==> src/rtl/pc_pkg.sv <==
// Shared definitions for the program counter and its return-address stack.
package pc_pkg;

  // One action per cycle, chosen by the priority decoder.
  typedef enum logic [2:0] {
    PC_OP_HOLD,
    PC_OP_INCR,
    PC_OP_LOAD,
    PC_OP_CALL,
    PC_OP_RET
  } pc_op_e;

  localparam int unsigned PC_ADDR_W_DEF     = 13;
  localparam int unsigned PC_STEP_DEF       = 1;
  localparam int unsigned PC_DEPTH_DEF      = 4;
  localparam int unsigned PC_RESET_ADDR_DEF = 0;

  // Strobe priority: ret > call > load > incr; nothing asserted means stall.
  function automatic pc_op_e pc_decode(input logic ret, input logic call,
                                       input logic load, input logic incr);
    pc_op_e op;
    op = PC_OP_HOLD;
    if (ret)       op = PC_OP_RET;
    else if (call) op = PC_OP_CALL;
    else if (load) op = PC_OP_LOAD;
    else if (incr) op = PC_OP_INCR;
    return op;
  endfunction

endpackage

==> src/rtl/pc_ret_stack.sv <==
// Return-address LIFO. Push is ignored when full, pop is ignored when empty.
module pc_ret_stack
  import pc_pkg::*;
#(
  parameter int unsigned ADDR_W = PC_ADDR_W_DEF,
  parameter int unsigned DEPTH  = PC_DEPTH_DEF
) (
  input  logic              clk,
  input  logic              rst,
  input  logic              push,
  input  logic              pop,
  input  logic [ADDR_W-1:0] din,
  output logic [ADDR_W-1:0] top,
  output logic              empty,
  output logic              full
);

  localparam int unsigned PTR_W = $clog2(DEPTH + 1);

  logic [PTR_W-1:0]  cnt_q, cnt_d;
  logic [ADDR_W-1:0] mem_q [DEPTH];
  logic [ADDR_W-1:0] mem_d [DEPTH];
  logic              do_push, do_pop;

  assign empty = (cnt_q == '0);
  assign full  = (cnt_q == PTR_W'(DEPTH));

  // Qualify requests; a simultaneous push and pop resolves as a pop.
  always_comb begin
    do_pop  = pop && !empty;
    do_push = push && !full && !pop;
  end

  // Next count and next storage contents; entry cnt_q is the free slot.
  always_comb begin
    cnt_d = cnt_q;
    mem_d = mem_q;
    if (do_pop) begin
      cnt_d = cnt_q - PTR_W'(1);
    end else if (do_push) begin
      cnt_d = cnt_q + PTR_W'(1);
      for (int i = 0; i < int'(DEPTH); i++) begin
        if (cnt_q == PTR_W'(i)) mem_d[i] = din;
      end
    end
  end

  // Top of stack is the entry just below the count.
  always_comb begin
    top = '0;
    for (int i = 0; i < int'(DEPTH); i++) begin
      if (cnt_q == PTR_W'(i + 1)) top = mem_q[i];
    end
  end

  // Occupancy count; cleared by reset.
  always_ff @(posedge clk or posedge rst) begin
    if (rst) cnt_q <= '0;
    else     cnt_q <= cnt_d;
  end

  // Entry storage; contents after reset do not matter since count is zero.
  always_ff @(posedge clk) begin
    mem_q <= mem_d;
  end

endmodule

==> src/rtl/pc_stack.sv <==
// Program counter with call/return support through a hardware return stack.
module pc_stack
  import pc_pkg::*;
#(
  parameter int unsigned       ADDR_W     = PC_ADDR_W_DEF,
  parameter int unsigned       STEP       = PC_STEP_DEF,
  parameter int unsigned       DEPTH      = PC_DEPTH_DEF,
  parameter logic [ADDR_W-1:0] RESET_ADDR = ADDR_W'(PC_RESET_ADDR_DEF)
) (
  input  logic              clk,
  input  logic              rst,
  input  logic              incr,
  input  logic              load,
  input  logic              call,
  input  logic              ret,
  input  logic [ADDR_W-1:0] tgt_addr,
  input  logic              err_clr,
  output logic [ADDR_W-1:0] pc_addr,
  output logic              stk_empty,
  output logic              stk_full,
  output logic              stk_ovf,
  output logic              stk_udf
);

  pc_op_e            op;
  logic [ADDR_W-1:0] pc_q, pc_d;
  logic [ADDR_W-1:0] pc_next_seq;
  logic [ADDR_W-1:0] stk_top;
  logic              ovf_q, ovf_d;
  logic              udf_q, udf_d;
  logic              do_push, do_pop;

  // Decode the strobes and form the sequential successor (wraps naturally).
  always_comb begin
    op          = pc_decode(ret, call, load, incr);
    pc_next_seq = pc_q + ADDR_W'(STEP);
    do_push     = (op == PC_OP_CALL);
    do_pop      = (op == PC_OP_RET);
  end

  pc_ret_stack #(
    .ADDR_W (ADDR_W),
    .DEPTH  (DEPTH)
  ) u_ret_stack (
    .clk   (clk),
    .rst   (rst),
    .push  (do_push),
    .pop   (do_pop),
    .din   (pc_next_seq),
    .top   (stk_top),
    .empty (stk_empty),
    .full  (stk_full)
  );

  // Next pc: a call jumps even when its push is dropped; ret on empty stalls.
  always_comb begin
    pc_d = pc_q;
    unique case (op)
      PC_OP_INCR: pc_d = pc_next_seq;
      PC_OP_LOAD: pc_d = tgt_addr;
      PC_OP_CALL: pc_d = tgt_addr;
      PC_OP_RET:  if (!stk_empty) pc_d = stk_top;
      default:    pc_d = pc_q;
    endcase
  end

  // Sticky error flags; a new error in the clear cycle keeps the flag set.
  always_comb begin
    ovf_d = ovf_q;
    udf_d = udf_q;
    if (err_clr) begin
      ovf_d = 1'b0;
      udf_d = 1'b0;
    end
    if (do_push && stk_full)  ovf_d = 1'b1;
    if (do_pop  && stk_empty) udf_d = 1'b1;
  end

  // Program counter and flag registers.
  always_ff @(posedge clk or posedge rst) begin
    if (rst) begin
      pc_q  <= RESET_ADDR;
      ovf_q <= 1'b0;
      udf_q <= 1'b0;
    end else begin
      pc_q  <= pc_d;
      ovf_q <= ovf_d;
      udf_q <= udf_d;
    end
  end

  assign pc_addr = pc_q;
  assign stk_ovf = ovf_q;
  assign stk_udf = udf_q;

endmodule

==> config.mk <==
export PLATFORM = ihp-sg13g2
export DESIGN_NAME = pc_stack
export DESIGN_NICKNAME = d
export VERILOG_FILES = /design/src/rtl/pc_pkg.sv /design/src/rtl/pc_ret_stack.sv /design/src/rtl/pc_stack.sv
export SDC_FILE = /design/constraint.sdc
export NUM_CORES = 1
export LEC_CHECK = 0
export BUFFER_PORTS_ARGS = -buffer_cell sg13g2_buf_2
export CORE_ASPECT_RATIO = 1.1
export CORE_MARGIN = 22
export CORE_UTILIZATION = 42
export CTS_CLUSTER_DIAMETER = 150
export DETAILED_ROUTE_END_ITERATION = 6
export SLEW_MARGIN = 20
export SYNTH_ARGS = -nofsm -noshare
export SYNTH_HDL_FRONTEND = slang
export SYNTH_SLANG_ARGS = --single-unit
==> constraint.sdc <==
create_clock -name clk -period 1.41 [get_ports clk]
set_input_delay 0.0705 -clock clk [delete_from_list [all_inputs] [get_ports clk]]
set_output_delay 0.0705 -clock clk [all_outputs]
set_load 0.005 [all_outputs]
### Word level (Yosys, flattened, before mapping)

Index checks and enable logic that the tools add are counted.

| storage, ports and cells | value |
|---|---|
| flip-flop bits (word level) | 70 |
| bits in latches | 0 |
| memory bits (writable) | 0 |
| bits in read-only memories | 0 |
| bits of input ports | 20 |
| logic and storage cells | 55 |
| memories kept | 0 |

| cells by class | value |
|---|---|
| add/sub/neg operators | 3 |
| $mul | 0 |
| divide/modulo/power cells | 0 |
| magnitude comparators | 0 |
| equality and inequality tests | 9 |
| shift-type cells | 0 |
| mux-type cells | 15 |
| bitwise logic cells | 1 |
| reductions and logical operators | 19 |

Operators with widths:

| cell | count |
|---|---|
| 13-bit 2-to-1 mux | 5 |
| 13-bit case mux with 3 select lines | 1 |
| 13-bit by 1-bit adder with 13-bit output (second input constant) | 1 |
| 3-bit by 2-bit equality test with 1-bit output (second input constant) | 4 |
| 3-bit AND reduction | 4 |
| 3-bit 2-to-1 mux | 3 |
| 3-bit by 1-bit equality test with 1-bit output (second input constant) | 2 |
| 3-bit equality test (second input constant) | 2 |
| 2-bit nonzero test | 3 |
| 1-bit logical AND | 5 |
| 1-bit 2-to-1 mux | 4 |
| 2-bit 2-to-1 mux | 2 |
| 3-bit by 1-bit adder with 3-bit output (second input constant) | 1 |
| 1-bit logical NOT | 3 |
| 3-bit logical NOT | 1 |
| 3-bit nonzero test | 1 |
| 3-bit by 1-bit subtractor with 3-bit output (second input constant) | 1 |
| 2-bit != test (second input constant) | 1 |
| 2-bit AND reduction | 1 |
| 2-bit OR reduction | 1 |
| 1-bit inverter | 1 |

### Depth between registers and ports, before layout

Gate-level depths: netlist (run 1).

| logic depth | value |
|---|---|
| depth in word-level cells | 9 |
| mapped depth | 7 |

### Modules after synthesis

A second synthesis (run 1) with hierarchy kept.

| unflattened totals | value |
|---|---|
| cell total of the unflattened synthesis | 363 |
| area total of the unflattened synthesis | 6,984.8 sq um |

By module, submodules not included:

| module | times used | cells an instance | area an instance (sq um) |
|---|---|---|---|
| pc_ret_stack | 1 | 213 | 4,849.4 |
| pc_stack | 1 | 150 | 2,135.4 |

### Worst setup path after synthesis (run 1)

No wires, ideal clock.

| timing | value |
|---|---|
| path type | reg2reg |
| start point | register pc_q[2] (netlist: pc_addr[2]) |
| end point | register u_ret_stack.mem_q[50] in the netlist's numbering |
| library setup time | 129 ps |
| arrival | 989 ps |
| required time | 1,281 ps |
| slack | 291 ps |
| cell stages (with the launch flop) | 6 |
| buffers on the path | 0 |
| clock period less this slack | 1,119 ps |
| cell sequence | dfrbpq_1 > nand4_1 > nor2_1 > nand2_1 > xnor2_1 > o21ai_1 |

| on the way | value |
|---|---|
| cells in the longest elaborated chain, start to end | 1 |

Ends and longest elaborated chain:

| what | line | RTL |
|---|---|---|
| start: declaration | pc_stack.sv:26 | `logic [ADDR_W-1:0] pc_q, pc_d;` |
| start signal: assignment | pc_stack.sv:86 | `pc_q <= pc_d;` |
| 13-bit by 1-bit adder with 13-bit output | pc_stack.sv:36 | `pc_next_seq = pc_q + ADDR_W'(STEP);` |
| end signal: assignment | pc_ret_stack.sv:64 | `mem_q <= mem_d;` |
| end: declaration | pc_ret_stack.sv:21 | `logic [ADDR_W-1:0] mem_q [DEPTH];` |

Every way passes these cells.
A chain may end at the register's enable or synchronous reset.

### Worst setup path after layout (run 1)

| timing | value |
|---|---|
| start point | register pc_q[1] (netlist: pc_addr[1]) |
| end point | register u_ret_stack.mem_q[7] in the netlist's numbering |

Same word-level chain as after synthesis.

==> results of run 1 <==
-- state kept, by name, summed over array words and instances (netlist names) --
| register | count |
|---|---|
| stk_udf | 1 |
| u_ret_stack.cnt_q | 3 |
| stk_ovf | 1 |
| u_ret_stack.mem_q | 52 |
| pc_addr | 13 |
-- cells in the final DEF (no fill, tap or decap), types with 13 or more instances in the layout --
cell type	n
a21oi_1	50
a22oi_1	22
buf_1	41
buf_2	49
buf_8	17
dfrbpq_1	70
inv_1	28
mux2_1	15
nand2_1	22
nor2_1	54
nor3_1	13
o21ai_1	34
tiehi	52
-- worst register-to-register path, stage delays in order (launching register included) --
cell,delay [ns]
dfrbpq_1,0.18
buf_1,0.17
and4_1,0.25
and4_1,0.24
xnor2_1,0.12
buf_2,0.13
a21oi_1,0.08
-- cells by family after synthesis --
family,count (synthesis)
flops,70
other cells,1
buf+inv,41
simple gates,143
xor+xnor,14
compound gates,121
mux,15
-- power breakdown --
group          internal [mW]  switching, mW  total, mW
Combinational           1.07           1.40       2.47
Sequential              3.97          0.382       4.35
Clock                  0.875          0.559       1.43
-- through the flow --
stage / instances / util (%) / worst slack, ns / hold WS, ns
after floorplan: 456 / - / 0.291 / 0.193
after global placement: 520 / 49.1 / 0.116 / 0.265
after detailed placement: 520 / 49.1 / 0.105 / 0.274
after CTS: 556 / 53.0 / 0.0790 / 0.0184
after global routing: 560 / 53.2 / -0.0155 / 0.0421
final: 560 / 53.2 / 0.103 / 0.0475
-- cell usage after synthesis, drive strengths merged (6+ instances only) --
master and n:
a221oi 9, nand2b 9, nor2b 12, buf 23, nand3 9, a21oi 50, o21ai 34, xnor2 12
a21o 6, nand2 23, inv 18, nor3 17, mux2 15, a22oi 22, dfrbpq 70, nor2 54
-- what timing repair did --
action,in CTS,in global routing
hold buffers,9,0
endpoints found under the setup margin,0,8
setup buffers,0,4
hold endpoints to repair,9,0
-- worst max-delay path by stage --
stage / startpoint / to / slack [ns] / depth (start not counted)
floorplan: pc_addr[2] / u_ret_stack.mem_q[50] / 0.29 / 5
global placement: pc_addr[6] / u_ret_stack.mem_q[24] / 0.12 / 5
detailed placement: pc_addr[6] / u_ret_stack.mem_q[24] / 0.10 / 5
CTS: pc_addr[1] / u_ret_stack.mem_q[33] / 0.08 / 5
global route: pc_addr[3] / u_ret_stack.mem_q[24] / -0.02 / 6
finish: pc_addr[1] / u_ret_stack.mem_q[7] / 0.10 / 6
-- area by class of cell --
class                   instances  share of cell area [%]
flip-flops and latches         70                    41.9
multi-input cells             293                    35.6
repair buffers                100                    11.2
clock buffers                  17                    4.79
tie cells                      52                    4.62
inverters                      18                    1.20
clock inverters                10                   0.666
-- metal layers --
layer,vias up,share of wire [%],track usage (%)
Metal5,-,0,0
Metal4,0,4.5,0.110
Metal3,107,46,11.2
Metal2,1588,49,16.5
Metal1,1735,-,-
==> flow_summary.json, run 1 <==
{
  "timing.fmax_mhz": 765,
  "grt_max_degree": 17,
  "reg2reg_depth": 6,
  "grt-ovfl-total": 0,
  "root_buffer": "buf_4",
  "synth_cells": 405,
  "cts_resized": 0,
  "syn2layout_area_growth_pct": 22.9,
  "fanout_violations": 1,
  "dieHeight_um": 176,
  "hold_violations": 0,
  "cap_violations": 0,
  "clockBufferDepth": 2,
  "cts_sinks": 70,
  "r2r_start": "pc_addr[1]",
  "port_buffers": 36,
  "synth_compound_area_share_pct": 18.2,
  "min_path_cells": 4,
  "required_ns": 1.62,
  "ys_ff_latch": 70,
  "synth-main-ff-cell": "dfrbpq_1",
  "drtIter0Drc": 171,
  "ios": 37,
  "slowest_stage": "and4_1",
  "synth-simple-area-share_pct": 18.5,
  "failed_checks": "fanout limit",
  "synth_area_um2": 6650,
  "worst_pin_slew_ns": 0.300,
  "fp.coreArea_um2": 15400,
  "r2r-end": "u_ret_stack.mem_q[7]",
  "syn_avg_cell_area_um2": 16.4,
  "crit_path_end_kind": "flop",
  "setup_violations": 0,
  "critPathKind": "reg2reg",
  "fin_area_um2": 8180,
  "detail_route.wirelength_um": 13900,
  "cts.clk_slew.worst_paths_ns": 0.03,
  "diodes": 0,
  "synth-xor-area-share_pct": 3.06,
  "status": "finished, violations left",
  "grt_pass1_vias": 3443,
  "clkLatencyLatePin_ns": 0.33,
  "r2r_setup_slack_ns": 0.10,
  "critPathLaunchType": "flop",
  "wl_metal2_um": 6820,
  "vias_per_cell": 6.13,
  "min_period_over_period_pct": 92.7,
  "power_leakage_nw": 492,
  "start_util_pct": 43.3,
  "nets": 572,
  "yosysWarnings": 1,
  "worstPathCellList": "buf_1 > and4_1 > and4_1 > xnor2_1 > buf_2 > a21oi_1",
  "num_rows": 34,
  "hold_class": "in2reg",
  "taps": 0,
  "die-area_um2": 28900,
  "yosysTopAreaCellShare_pct": 51.6,
  "route.detailed.drc": 0,
  "synth_top_cell_by_area": "dfrbpq_1",
  "n_fill_cell": 873,
  "drt-pass1-iter-count": 4,
  "wire_per_inst_um": 24.8,
  "ant_nets": 0,
  "die_w_um": 164,
  "grt_pass1_wl_um": 21900,
  "place_hpwl_um": 10800,
  "ys_top_cells_by_area": "dfrbpq_1 (52%), a21oi_1 (6.8%), nor2_1 (5.9%), o21ai_1 (4.6%), mux2_1 (4.1%)",
  "synth.mux.area_fraction_pct": 4.09,
  "yosysSeqAreaShare_pct": 51.6,
  "crit_buf_inv": 2,
  "track_usage_pct": 6.80,
  "critPathTopFamily": "simple AND/OR/NAND/NOR gates",
  "min_from": "tgt_addr[2]",
  "fin_skew_ns": 0.00596,
  "fin_crit_ns": 1.31,
  "setup-tns-final_ns": 0,
  "ir_drop_v": 0.0159,
  "layout-drive-gt1-share_pct": 13.0,
  "cts_tree": "built",
  "synth_comb_area_leader": "simple AND/OR/NAND/NOR gates",
  "antenna_found_initial": 0,
  "vias": 3430,
  "multiInputGateArea_um2": 2910,
  "regArea_um2": 3430,
  "p_per_area_nw_per_um2": 1010,
  "htreeDepth": 4,
  "total_power_mw": 8.26,
  "placed_cell_area_um2": 7550,
  "min_to": "pc_addr[2]",
  "cts_made_buffers": 17,
  "path_max_fanout": 7,
  "slew_headroom_pct": 88.0,
  "wl_metal4_um": 625,
  "synth_cell_types": 30,
  "gp_congestion": 0.511,
  "finalMaxSlewViolations": 0,
  "max_stage_delay_ns": 0.25,
  "crit_top_cell": "and4_1",
  "arrival_ns": 1.51,
  "wl_metal3_um": 6450
}
(Power assumes the default switching activity.)
==> run 2, diff against run 1 <==
Settings changed: RECOVER_POWER from default to 50.
==> run 2 against run 1 <==
Compared with the run above:
- the run still ends with fanout limit unresolved
- maximum frequency up 0.74%
- register-to-register slack about the same
- flip-flop and latch count unchanged
- largest power group unchanged
- worst setup slack better by 0.0096 ns
- routed wire length down 0.28%
- largest cell class unchanged
- critical path type unchanged
==> flow_summary.json, run 2 (synthesis results as in run 1) <==
{
  "root_buffer": "buf_4",
  "r2r_setup_slack_ns": 0.11,
  "finalNonFillerCells": 560,
  "hold_violations": 0,
  "cts_sinks": 70,
  "p_comb_share_pct": 29.5,
  "cts_tree": "built",
  "grt-ovfl-total": 0,
  "path_max_fanout": 7,
  "critPathKind": "reg2reg",
  "grt_max_degree": 17,
  "track_usage_pct": 6.80,
  "crit_path_end_kind": "flop",
  "place_inst": 520,
  "arrival_ns": 1.50,
  "required_ns": 1.62,
  "layout-drive-gt1-share_pct": 9.82,
  "ios": 37,
  "fp.coreArea_um2": 15400,
  "total_power_mw": 8.21,
  "mostFrequentLayoutCells": "dfrbpq_1 (70), buf_1 (58), nor2_1 (54)",
  "num_rows": 34,
  "max_stage_delay_ns": 0.24,
  "status": "finished, violations left",
  "syn2layout_area_growth_pct": 22.4,
  "slew_headroom_pct": 88.2,
  "critPathLaunchType": "flop",
  "fin_skew_ns": 0.00594,
  "power_frac_seq_pct": 53.0,
  "cts_resized": 0,
  "start_util_pct": 43.3,
  "fanout_violations": 1,
  "failed_checks": "fanout limit",
  "die_w_um": 164,
  "port_buffers": 36,
  "min_period_over_period_pct": 92.0,
  "pre_cts_ws_ns": 0.105,
  "placed_cell_area_um2": 7550,
  "cts_made_buffers": 17,
  "antenna_found_initial": 0,
  "power_leakage_nw": 491,
  "place_hpwl_um": 10800,
  "whs_ns": 0.0479,
  "worst_slack_ns": 0.112,
  "diodes": 0,
  "die-area_um2": 28900,
  "worst_pin_slew_ns": 0.296,
  "cap_violations": 0,
  "worstPathCellList": "buf_1 > and4_1 > and4_1 > xnor2_1 > buf_2 > a21oi_1",
  "slowest_stage": "and4_1",
  "htreeDepth": 4,
  "clkLatencyLatePin_ns": 0.33,
  "vias": 3422,
  "fin_area_um2": 8140,
  "finalCoreUtilization_pct": 53.0,
  "timing.fmax_mhz": 771,
  "largest_register": "u_ret_stack.mem_q",
  "ir_drop_v": 0.0124,
  "drtIter0Drc": 188,
  "swShare_pct": 28.4,
  "route.detailed.drc": 0,
  "min_path_cells": 4,
  "critPathTopFamily": "simple AND/OR/NAND/NOR gates",
  "r2r_start": "pc_addr[1]",
  "min_from": "tgt_addr[2]",
  "setup-tns-final_ns": 0,
  "p_int_mw": 5.87,
  "clockBufferDepth": 2,
  "vias_per_cell": 6.11,
  "p_per_area_nw_per_um2": 1010,
  "final_common_cell": "dfrbpq_1",
  "largest_register_ffs": 52,
  "crit_buf_inv": 2,
  "drt-pass1-iter-count": 4,
  "pwr-share-clk_pct": 17.5,
  "p_sw_mw": 2.33,
  "wire_per_inst_um": 24.7,
  "hold_class": "in2reg",
  "r2r-end": "u_ret_stack.mem_q[7]",
  "grt_pass1_vias": 3443,
  "min_to": "pc_addr[2]",
  "grt_pass1_wl_um": 21900,
  "finalMaxSlewViolations": 0,
  "gp_congestion": 0.511,
  "taps": 0,
  "detail_route.wirelength_um": 13900,
  "dieHeight_um": 176,
  "fin_crit_ns": 1.30,
  "reg2reg_depth": 6,
  "setup_violations": 0,
  "ant_nets": 0,
  "nets": 572,
  "crit_top_cell": "and4_1",
  "cts.clk_slew.worst_paths_ns": 0.03
}
-- run 2: timing repair --
action | 4_1_cts | 5_1_grt
endpoints found under the hold margin | 9 | 0
setup buffers | 0 | 4
hold buffers | 9 | 0
endpoints found under the setup margin | 0 | 8
-- run 2: how the worst max path moves through the flow --
stage	to	cells past startpoint	from
2_1_floorplan	u_ret_stack.mem_q[50]	5	pc_addr[2]
3_3_place_gp	u_ret_stack.mem_q[24]	5	pc_addr[6]
3_5_place_dp	u_ret_stack.mem_q[24]	5	pc_addr[6]
4_1_cts	u_ret_stack.mem_q[33]	5	pc_addr[1]
5_1_grt	u_ret_stack.mem_q[24]	6	pc_addr[3]
6_report	u_ret_stack.mem_q[7]	6	pc_addr[1]
-- run 2: area by class of cell --
class / count / area (µm²)
tie: 52 / 377
timing repair buffer: 100 / 882
clock inverter: 10 / 54.4
sequential: 70 / 3430
fill: 886 / 7220
multi-input combinational: 293 / 2910
clock buffer: 17 / 392
inverter: 18 / 98.0
-- run 2: worst reg2reg max path, stage by stage, from the launching register on --
cell	delay, ns
dfrbpq_1	0.18
buf_1	0.17
and4_1	0.24
and4_1	0.24
xnor2_1	0.12
buf_2	0.13
a21oi_1	0.08
-- run 2: metal layers --
metal	GRT usage [%]	routed length (µm)	part of all wire, %
Metal5	0	20	0.14
Metal4	0.110	798	5.8
Metal3	11.2	6400	46
Metal2	16.5	6630	48
-- run 2: power groups by stage --
stage / clock network (mW) / registers [mW] / logic [mW]
after floorplan: 0 / 4.29 / 1.61
after global placement: 0 / 4.36 / 2.40
after detailed placement: 0 / 4.38 / 2.42
after CTS: 1.47 / 4.36 / 2.46
after global routing: 1.55 / 4.43 / 2.74
final: 1.44 / 4.35 / 2.42
==> run 3, diff against run 2 <==
Settings changed: SYNTH_HIERARCHICAL from default to 1.
==> run 3 against run 2 <==
Compared with the run above:
- the flow still finishes with violations (fanout limit)
- non-clock buffer count shrank 7
- flip-flop and latch count unchanged
- first-iteration DRC count rose by 3.7%
- sequential power decreased by 11%
- clock skew about the same
- via count fell by 9.4%
- utilization is 2.1 points lower
- combinational power shrank 43%
- total power shrank 18%
- hold slack worse by 0.023 ns
- global-route usage down 0.27 points
- clock power is essentially flat
- largest cell class unchanged
- highest routed layer is now Metal4
==> flow_summary.json, run 3 <==
{
  "taps": 0,
  "crit_path_end_kind": "flop",
  "num_rows": 35,
  "yosysSeqAreaShare_pct": 49.1,
  "htreeDepth": 4,
  "yosysTopAreaCellShare_pct": 49.1,
  "slowest_stage": "dfrbpq_1",
  "vias_per_cell": 6.08,
  "crit_buf_inv": 1,
  "clockBufferDepth": 2,
  "failed_checks": "fanout limit",
  "required_ns": 1.62,
  "ios": 37,
  "reg2reg_depth": 7,
  "gp_congestion": 0.504,
  "timing.fmax_mhz": 762,
  "fanout_violations": 1,
  "largest_register": "u_ret_stack/mem_q",
  "power_leakage_nw": 542,
  "start_util_pct": 43.0,
  "track_usage_pct": 6.53,
  "cts_setup_buffers": 0,
  "yosysWarnings": 4,
  "fp.coreArea_um2": 16300,
  "synth_area_um2": 6990,
  "clkLatencyLatePin_ns": 0.33,
  "synth-main-ff-cell": "dfrbpq_1",
  "hold_class": "in2reg",
  "grt_pass1_wl_um": 21700,
  "drt-pass1-iter-count": 4,
  "critPathTopFamily": "compound AO/OA/AOI/OAI gates",
  "ant_nets": 0,
  "yosys.cell_count.top_type": "dfrbpq_1",
  "cap_violations": 0,
  "min_path_cells": 3,
  "largest_register_ffs": 52,
  "p_per_area_nw_per_um2": 809,
  "hold_violations": 0,
  "max_stage_delay_ns": 0.26,
  "dieHeight_um": 179,
  "arrival_ns": 1.52,
  "cts_made_buffers": 17,
  "min_period_over_period_pct": 93.1,
  "finalMaxSlewViolations": 0,
  "synth_top_cell_by_area": "dfrbpq_1",
  "setup_violations": 0,
  "ys_top_cells_by_area": "dfrbpq_1 (49%), mux2_1 (17%), nand3_1 (3.8%), o21ai_1 (3.0%), a22oi_1 (2.6%)",
  "diodes": 0,
  "path_max_fanout": 8,
  "nets": 522,
  "detail_route.wirelength_um": 13800,
  "syn_avg_cell_area_um2": 19.2,
  "slew_headroom_pct": 89.3,
  "syn2layout_area_growth_pct": 18.4,
  "critPathLaunchType": "flop",
  "die-area_um2": 29900,
  "grt_max_degree": 17,
  "synth_cell_types": 33,
  "r2r_setup_slack_ns": 0.1,
  "rsz0062_at_grt": "false",
  "fin_skew_ns": 0.00574,
  "wire_per_inst_um": 27.1,
  "setup-tns-final_ns": 0,
  "finalCoreUtilization_pct": 50.9,
  "status": "finished, violations left",
  "netlist_top_cells_count": "dfrbpq_1 (70), mux2_1 (66), nand3_1 (29), nand2_1 (25), o21ai_1 (23)",
  "fin_crit_ns": 1.31,
  "worst_pin_slew_ns": 0.269,
  "port_buffers": 36,
  "cts_tree": "built",
  "critPathKind": "reg2reg",
  "vias": 3099,
  "total_power_mw": 6.69,
  "cts.clk_slew.worst_paths_ns": 0.03,
  "synth_cells": 363,
  "ys_ff_latch": 70,
  "route.detailed.drc": 0,
  "final_common_cell": "dfrbpq_1",
  "crit_top_cell": "o21ai_1",
  "mostFrequentLayoutCells": "dfrbpq_1 (70), mux2_1 (66), buf_1 (61)",
  "grt_pass1_vias": 3217,
  "worst-path-stages": 7,
  "worstPathCellList": "buf_2 > nor2b_1 > a22oi_1 > o21ai_1 > o21ai_1 > a21o_1 > nand4_1",
  "layout-drive-gt1-share_pct": 9.80,
  "root_buffer": "buf_4",
  "ir_drop_v": 0.0103,
  "antenna_found_initial": 0,
  "die_w_um": 167,
  "cts_sinks": 70,
  "place_hpwl_um": 10800,
  "grt-ovfl-total": 0,
  "drtIter0Drc": 195
}
==> run 3: cell types whose count changed in the layout (fill, tap and decap cells not counted), moves of 6 or more <==
cell	change
inv_1	-6
o21ai_1	-11
nand2b_1	-6
mux2_1	+51
a21oi_1	-46
nand4_1	+7
nor3_1	-6
nand3_1	+20
nor2_1	-51
buf_2	-6
==> run 3: metrics by stage <==
| stage | hold slack, ns | worst slack, ns | instance area (µm²) | instances |
|---|---|---|---|---|
| after detailed placement | 0.275 | 0.135 | 7810 | 479 |
| final | 0.0249 | 0.0980 | 8270 | 510 |
| after floorplan | 0.151 | 0.207 | 7360 | 414 |
| after global placement | 0.277 | 0.138 | 7810 | 479 |
| after CTS | 0.00611 | 0.114 | 8320 | 510 |
| after global routing | 0.0151 | 0.00106 | 8270 | 510 |
==> run 3: logic make-up after synthesis <==
logic type / count (synthesis) / share of synthesized area (%)
and+or+nand+nor: 122 / 17.1
AOI/OAI and AO/OA: 55 / 8.25
other: 1 / 0.104
muxes: 66 / 17.1
DFF: 70 / 49.1
buffers and inverters: 36 / 5.56
xor gates and xnor gates: 13 / 2.70
==> run 3: power by group <==
part / switching (mW) / internal (mW)
clock: 0.560 / 0.875
sequential: 0.259 / 3.61
combinational: 0.671 / 0.713
==> run 3: cell type report <==
type / count / area [µm²]
Clock inverter: 10 / 54.4
Inverter: 12 / 65.3
Timing Repair Buffer: 93 / 791
Multi-Input combinational cell: 256 / 3160
Clock buffer: 17 / 392
Fill cell: 923 / 7990
Tie cell: 52 / 377
Sequential cell: 70 / 3430
==> run 3: worst reg2reg max path: cells and delay by family (launching register included) <==
kind / cells / stage delay, ns
and+or+nand+nor: 2 / 0.28
buffers and inverters: 1 / 0.16
DFF: 1 / 0.26
AOI/OAI and AO/OA: 4 / 0.49
==> run 3: per-layer routing <==
metal   vias up  GRT usage (%)  wire length (µm)
Metal2     1422           16.3              7200
Metal5        -              0                 0
Metal1     1615              -                 -
Metal3       62           10.5              6300
Metal4        0              0               321
==> run 3: repair_timing <==
| action | 4_1_cts | 5_1_grt |
|---|---|---|
| resized for setup | 0 | 0 |
| endpoints found under the hold margin | 5 | 0 |
| hold buffers | 4 | 0 |
==> run 3: path summary, 6_finish.rpt <==
| check | start | endpoint |
|---|---|---|
| max in group asynchronous | rst | pc_addr[5] |
| worst min register to register | stk_ovf | stk_ovf |
| worst max register to register | u_ret_stack/cnt_q[0] | pc_addr[12] |
| min in group asynchronous | rst | u_ret_stack/cnt_q[1] |
| worst min-delay path | tgt_addr[3] | pc_addr[3] |
| worst max-delay path | u_ret_stack/cnt_q[0] | pc_addr[12] |
